$ cat src/rtl/sub_serial.sv
// sub_serial: bit-serial W-bit subtractor (a - b - bi), LSB first, one bit per cycle.
// Define SUB_SERIAL_OVF_EN to add the signed-overflow output ovf.
module sub_serial #(
  parameter int W = 4
) (
  input  logic         clk,
  input  logic         rst,
  input  logic         start,
  input  logic [W-1:0] a,
  input  logic [W-1:0] b,
  input  logic         bi,
  output logic         busy,
  output logic         done,
  output logic [W-1:0] diff,
  output logic         bo
`ifdef SUB_SERIAL_OVF_EN
  ,
  output logic         ovf
`endif
);
  localparam int CW = $clog2(W) + 1;
  typedef enum logic [1:0] {IDLE, RUN, DONE} state_t;
  state_t state_q, state_d;
  logic [W-1:0] a_q, a_d, b_q, b_d, diff_q, diff_d;
  logic br_q, br_d, bo_q, bo_d;
  logic [CW-1:0] cnt_q, cnt_d;
  logic [CW-2:0] idx;
  logic run, accept, last, ai, bb, d, br_nx;
`ifdef SUB_SERIAL_OVF_EN
  logic ovf_q, ovf_d;
`endif
  always_comb begin
    run = state_q == RUN;
    accept = !run && start;
    last = cnt_q == CW'(W - 1);
    idx = cnt_q[CW-2:0];
    ai = a_q[idx];
    bb = b_q[idx];
    d = ai ^ bb ^ br_q;
    br_nx = (~ai & bb) | (~(ai ^ bb) & br_q);
    state_d = accept ? RUN : run ? (last ? DONE : RUN) : IDLE;
    a_d = accept ? a : a_q;
    b_d = accept ? b : b_q;
    br_d = accept ? bi : run ? br_nx : br_q;
    cnt_d = accept ? '0 : run ? cnt_q + CW'(1) : cnt_q;
    diff_d = run ? {d, diff_q[W-1:1]} : diff_q;
    bo_d = (run && last) ? br_nx : bo_q;
`ifdef SUB_SERIAL_OVF_EN
    // d is the final MSB of diff on the last RUN cycle
    ovf_d = (run && last) ? ((a_q[W-1] != b_q[W-1]) && (d != a_q[W-1])) : ovf_q;
`endif
  end
  always_ff @(posedge clk) begin
    if (rst) begin
      state_q <= IDLE;
      a_q <= '0;
      b_q <= '0;
      br_q <= 1'b0;
      cnt_q <= '0;
      diff_q <= '0;
      bo_q <= 1'b0;
`ifdef SUB_SERIAL_OVF_EN
      ovf_q <= 1'b0;
`endif
    end else begin
      state_q <= state_d;
      a_q <= a_d;
      b_q <= b_d;
      br_q <= br_d;
      cnt_q <= cnt_d;
      diff_q <= diff_d;
      bo_q <= bo_d;
`ifdef SUB_SERIAL_OVF_EN
      ovf_q <= ovf_d;
`endif
    end
  end
  assign busy = state_q == RUN;
  assign done = state_q == DONE;
  assign diff = diff_q;
  assign bo = bo_q;
`ifdef SUB_SERIAL_OVF_EN
  assign ovf = ovf_q;
`endif
endmodule

$ cat config.mk
export PLATFORM = ihp-sg13g2
export DESIGN_NAME = sub_serial
export DESIGN_NICKNAME = d
export VERILOG_FILES = /design/src/rtl/sub_serial.sv
export SDC_FILE = /design/constraint.sdc
export NUM_CORES = 1
export LEC_CHECK = 0
export ABC_AREA = 1
export BUFFER_PORTS_ARGS = -buffer_cell sg13g2_buf_2
export CAP_MARGIN = 30
export CORE_AREA = 18 18 81 84
export CTS_CLUSTER_DIAMETER = 40
export DETAILED_ROUTE_END_ITERATION = 7
export DIE_AREA = 0 0 99 102
export PLACE_DENSITY = 0.69
export SYNTH_ARGS = -nofsm -noshare
export SYNTH_HDL_FRONTEND = slang
export SYNTH_SLANG_ARGS = --single-unit
$ cat constraint.sdc
create_clock -name clk -period 1 [get_ports clk]
set_input_delay 0.15 -clock clk [delete_from_list [all_inputs] [get_ports clk]]
set_output_delay 0.15 -clock clk [all_outputs]
set_load 0.03 [all_outputs]
==> results of run 1 <==
## synthesized netlist by cell type, drive strengths merged
cell | n | area, µm²
a21oi | 17 | 165.1
nand3 | 3 | 27.22
dfrbpq | 19 | 930.8
nand2 | 12 | 101.6
nand2b | 1 | 9.072
nor2b | 3 | 27.22
tiehi | 1 | 7.258
nor2 | 18 | 159.7
o21ai | 13 | 117.9
a21o | 1 | 12.70
buf | 2 | 32.66
inv | 19 | 123.4
nor3 | 3 | 27.22
## worst paths after layout
check                 from  slack (ns)       to  depth (start not counted)
hold / removal         rst        0.12       bo                          2
hold reg to reg    diff[0]        0.31  diff[0]                          2
setup / recovery  cnt_q[0]        0.03  diff[3]                          9
setup reg to reg  cnt_q[0]        0.03  diff[3]                          9
## state kept, by name, indices dropped and copies added (netlist names)
name	cells
a_q	4
b_q	4
diff	4
cnt_q	3
state_q	2
bo	1
br_q	1
## power by group
part / internal (mW) / switching (mW)
registers: 1.08 / 0.0223
logic: 0.0804 / 0.110
clock network: 0.102 / 0.159
total: 1.26 / 0.291
## cells by family (layout without fill, tap and decap cells)
| kind of cell | count (synthesis) | count (layout) | synth area share |
|---|---|---|---|
| AOI/OAI and AO/OA | 31 | 31 | 0.1698 |
| buffers and inverters | 21 | 58 | 0.08958 |
| DFF | 19 | 19 | 0.5344 |
| other | 1 | 19 | 0.004167 |
| and+or+nand+nor | 40 | 40 | 0.2021 |
## stage by stage
step / setup WS, ns / setup TNS (ns)
after global routing: -0.08556 / -0.1953
after floorplan: 0.1239 / 0
after CTS: 0.008459 / 0
after global placement: 0.05774 / 0
final: 0.02857 / 0
after detailed placement: 0.02031 / 0
## area by class of cell
type	count	share of cell area
tie	19	0.06164
inverter	19	0.05596
multi-input combinational	71	0.3058
sequential	19	0.4185
timing repair buffer	33	0.1354
clock inverter	1	0.002433
clock buffer	5	0.02028
## layout by cell type (no fill, tap or decap), types with 3 or more instances in the layout
cell	Yosys	final
nand3_1	3	3
dfrbpq_1	19	16
inv_2	2	3
buf_2	1	23
nor2_1	10	7
a21oi_1	15	13
dfrbpq_2	0	3
a21oi_2	2	4
nor2_2	8	11
nand2_1	8	8
o21ai_1	13	13
buf_1	0	12
tiehi	1	19
inv_4	3	3
inv_1	14	14
nand2_2	4	4
## layer usage
layer   vias up  GRT usage  share of wire
Metal5        -          0              0
Metal4        0          0          0.023
Metal3       14    0.06429           0.37
Metal2      353     0.1232           0.60
Metal1      463          -              -
## timing repair
action,4_1_cts,5_1_grt
endpoints found under the setup margin,1,4
pin swaps,0,6
resized for setup,1,14
setup buffers,1,9
==> results_dict.tcl, run 1 <==
set metrics [dict create \
    finish.instance_area_mm2 0.002237 \
    whs_ns 0.1162 \
    final_net_count 180 \
    p_per_area_mw_per_mm2 693.7 \
    place_hpwl_mm 2.248 \
    synth_cells 112 \
    cp.arrival_ns 1.04 \
    worstPathRequired_ns 1.07 \
    placed_area_mm2 0.002058 \
    max_freq_mhz 1029 \
    synth_cell_types 19 \
    hold_buffers 0 \
    clock-skew-final_ns 0.004244 \
    maxCapViolations 0 \
    power.leakage_nw 118.6 \
    path_buf_inv 2 \
    finalHoldViolations 0 \
    slew_viol_final 0 \
    grt.overflow.total 0 \
    fp.dieH_um 102 \
    seq_area_um2 936.2 \
    slew_headroom 0.9520 \
    synth.yosys.seq_area_share 0.5344 \
    drv_fanout 0 \
    areaGrowthSynthToFinish_pct 28.44 \
    via_per_inst 4.970 \
    gp_congestion 0.4718 \
    yosysWarnings 1 \
    cp_max_fo 7 \
    antenna_found_initial 0 \
    fp-row-count 17 \
    post-route-util 0.5579 \
    cp-start-kind "flop" \
    rsz0062_at_grt "true" \
    io_pins 19 \
    clock_path_buffers 2 \
    multi_input_comb_area_um2 684.0 \
    dr_wl_metal4_um 72 \
    period_needed_ns 0.9714 \
    initial_core_util 0.4344 \
    cts_made_buffers 5 \
    hold_class "input port to flop" \
    drc 0 \
    dp.cells 151 \
    drive_above_1_share 0.3413 \
    nWellTaps 0 \
    wl_metal2_mm 1.867 \
    grt_pass1_wl_mm 4.860 \
    routedWlPerCell_um 18.51 \
    core-area_mm2 0.004010 \
    drtIter0Drc 40 \
    synth_seq_cells 19 \
    fin_cells 167 \
    clkTransAtPathRegs_ns 0.06 \
    clock_sinks 19 \
    h-tree-depth 2 \
    power.total_mw 1.552 \
    syn_area_mm2 0.001742 \
    post-route-period-util 0.9714 \
    crit_chain "inv_4 > nand3_1 > nand2_1 > nor2_2 > nor2_2 > inv_2 > nand3_1 > nor2b_2 > a21oi_2" \
    tightest_slew_ns 0.1203 \
    max_stage_delay_ns 0.25 \
    path_delay_family "simple AND/OR/NAND/NOR gates" \
    peakVddDrop_mv 6.008 \
    vias 830 \
    dieArea_mm2 0.01010 \
    cts_root_buf "buf_2" \
    finalWirelength_mm 3.092 \
    drt_first_pass_iters 4 \
    port_buffers 18 \
    setup_viol 0 \
    die_x_um 99 \
    synth.avg_cell_area_um2 15.55 \
    grt_pass1_vias 857 \
    cp_slowest_cell "dfrbpq_2" \
    status "finished clean" \
    crit_path_end_kind "flop" \
    num-fill-cells 246 \
    grt_max_degree 9 \
    grt_usage 0.04537 \
    cts_tree "done" \
    path_class "flop to flop" \
    ant_nets 0 \
    n_antenna_cell 0 \
    metal3WireLength_mm 1.153 \
    clk_latency_ns 0.19 \
]
Note: power is estimated with default switching activity, not from simulation.
==> run 2, diff against run 1 <==
clock period = 1.23 ns   (was 1 ns; I/O delays follow)
==> run 2 against run 1 <==
  * Sequential share of layout area increased by 2.8 points
  * Sequential cell count is the same
  * Hold slack better by 0.034 ns
  * Total power decreased by 21%
  * Clock skew down 0.00087 ns
  * Die area unchanged
  * Critical endpoint is now busy
  * Final area down 6.9%
  * Global-route usage fell by 0.33 points
  * Via count is 10% lower
  * Largest cell class unchanged
  * Critical path type is now flop to output pin
  * Register-to-register slack improved by 0.23 ns
==> results_dict.tcl, run 2 (synthesized netlist as in run 1, its figures left out) <==
set metrics [dict create \
    cp_slowest_cell "dfrbpq_1" \
    fin_cells 156 \
    multi_input_comb_area_um2 647.7 \
    drt_first_pass_iters 4 \
    hold_buffers 0 \
    dp.cells 150 \
    grt.overflow.total 0 \
    grt_usage 0.04203 \
    finalWorstSetupSlack_ns 0.1547 \
    cp.arrival_ns 0.89 \
    grt_max_degree 9 \
    port_buffers 18 \
    setup_viol 0 \
    drc 0 \
    routedWlPerCell_um 17.04 \
    cp_max_fo 8 \
    final_net_count 169 \
    path_class "flop to output pin" \
    dpl_worst_slack_ns 0.2714 \
    via_per_inst 4.788 \
    n_antenna_cell 0 \
    grt_pass1_wl_mm 4.478 \
    clock_path_buffers 2 \
    max_stage_delay_ns 0.20 \
    max_freq_mhz 929.9 \
    fp-row-count 17 \
    maxCapViolations 0 \
    path_common_cell "inv_4" \
    post-cts-setup-buffers 0 \
    drv_fanout 0 \
    slew_headroom 0.9374 \
    grt_pass1_vias 785 \
    placed_area_mm2 0.002032 \
    power.leakage_nw 124.3 \
    cts_resized 0 \
    die_x_um 99 \
    post-route-period-util 0.8743 \
    cp-start-kind "flop" \
    clk_latency_ns 0.19 \
    period_needed_ns 1.075 \
    finish.instance_area_mm2 0.002083 \
    seq_area_um2 930.8 \
    antenna_found_initial 0 \
    initial_core_util 0.4344 \
    drive_above_1_share 0.2692 \
    ant_nets 0 \
    p_per_area_mw_per_mm2 590.4 \
    crit_path_end_kind "output pin" \
    setup_tns_ns 0 \
    clock-skew-final_ns 0.003371 \
    core-area_mm2 0.004010 \
    fp.dieH_um 102 \
    nWellTaps 0 \
    peakVddDrop_mv 4.237 \
    gp_congestion 0.4730 \
    tightest_slew_ns 0.1569 \
    clock_sinks 19 \
    path_buf_inv 4 \
    num-fill-cells 257 \
    cts_made_buffers 5 \
    slew_viol_final 0 \
    cts_root_buf "buf_2" \
    dieArea_mm2 0.01010 \
    path_delay_family "buffers and inverters" \
    vias 747 \
    drtIter0Drc 23 \
    h-tree-depth 2 \
    place_hpwl_mm 2.173 \
    finalWirelength_mm 2.659 \
    final_cell_mix "buf_2 (23), dfrbpq_1 (19), tiehi (19), a21oi_1 (15), inv_1 (15)" \
    cts_tree "done" \
    status "finished clean" \
    finalHoldViolations 0 \
    post-route-util 0.5195 \
    worstPathRequired_ns 1.05 \
    io_pins 19 \
    clkTransAtPathRegs_ns 0.05 \
    hold_class "input port to flop" \
    rsz0062_at_grt "false" \
    crit_chain "inv_4 > nand2_2 > inv_4 > buf_1 > buf_2" \
    areaGrowthSynthToFinish_pct 19.58 \
    final_common_cell "buf_2" \
]
## run 2: power by group
| part | switching [mW] | total, mW | internal [mW] |
|---|---|---|---|
| logic | 0.0786 | 0.127 | 0.0481 |
| clock network | 0.128 | 0.212 | 0.0831 |
| registers | 0.0165 | 0.892 | 0.875 |
## run 2: cell type report
class / count / share of cell area
Clock buffer: 5 / 0.02178
Clock inverter: 1 / 0.002613
Inverter: 19 / 0.05923
Multi-Input combinational cell: 71 / 0.3110
Sequential cell: 19 / 0.4469
Tie cell: 19 / 0.06620
Timing Repair Buffer: 22 / 0.09233
## run 2: layer usage
layer / global-route usage / wire length (µm) / vias up
Metal2: 0.1138 / 1561 / 297
Metal4: 0 / 18 / 0
Metal3: 0.05983 / 1079 / 8
Metal1: - / - / 442
Metal5: 0 / 0 / -
## run 2: stage by stage
stage,power [mW],hold slack [ns]
2_1_floorplan,0.9932,0.2372
3_3_place_gp,1.028,0.2795
3_5_place_dp,1.031,0.2881
4_1_cts,1.241,0.1427
5_1_grt,1.283,0.1310
6_report,1.230,0.1498
## run 2: path summary, 6_finish.rpt
check | from | endpoint | slack, ns | cells after the start
setup / recovery | state_q[1] | busy | 0.15 | 5
hold reg to reg | a_q[3] | a_q[3] | 0.30 | 2
setup reg to reg | cnt_q[0] | diff[3] | 0.26 | 8
hold / removal | b[0] | b_q[0] | 0.15 | 3
## run 2: worst register-to-register path: stages (launching register included)
cell	delay, ns
dfrbpq_1	0.28
nor2_1	0.07
nor3_1	0.13
nor2_2	0.07
nor2_2	0.07
inv_1	0.05
nand3_1	0.04
nor2b_1	0.10
a21oi_1	0.06
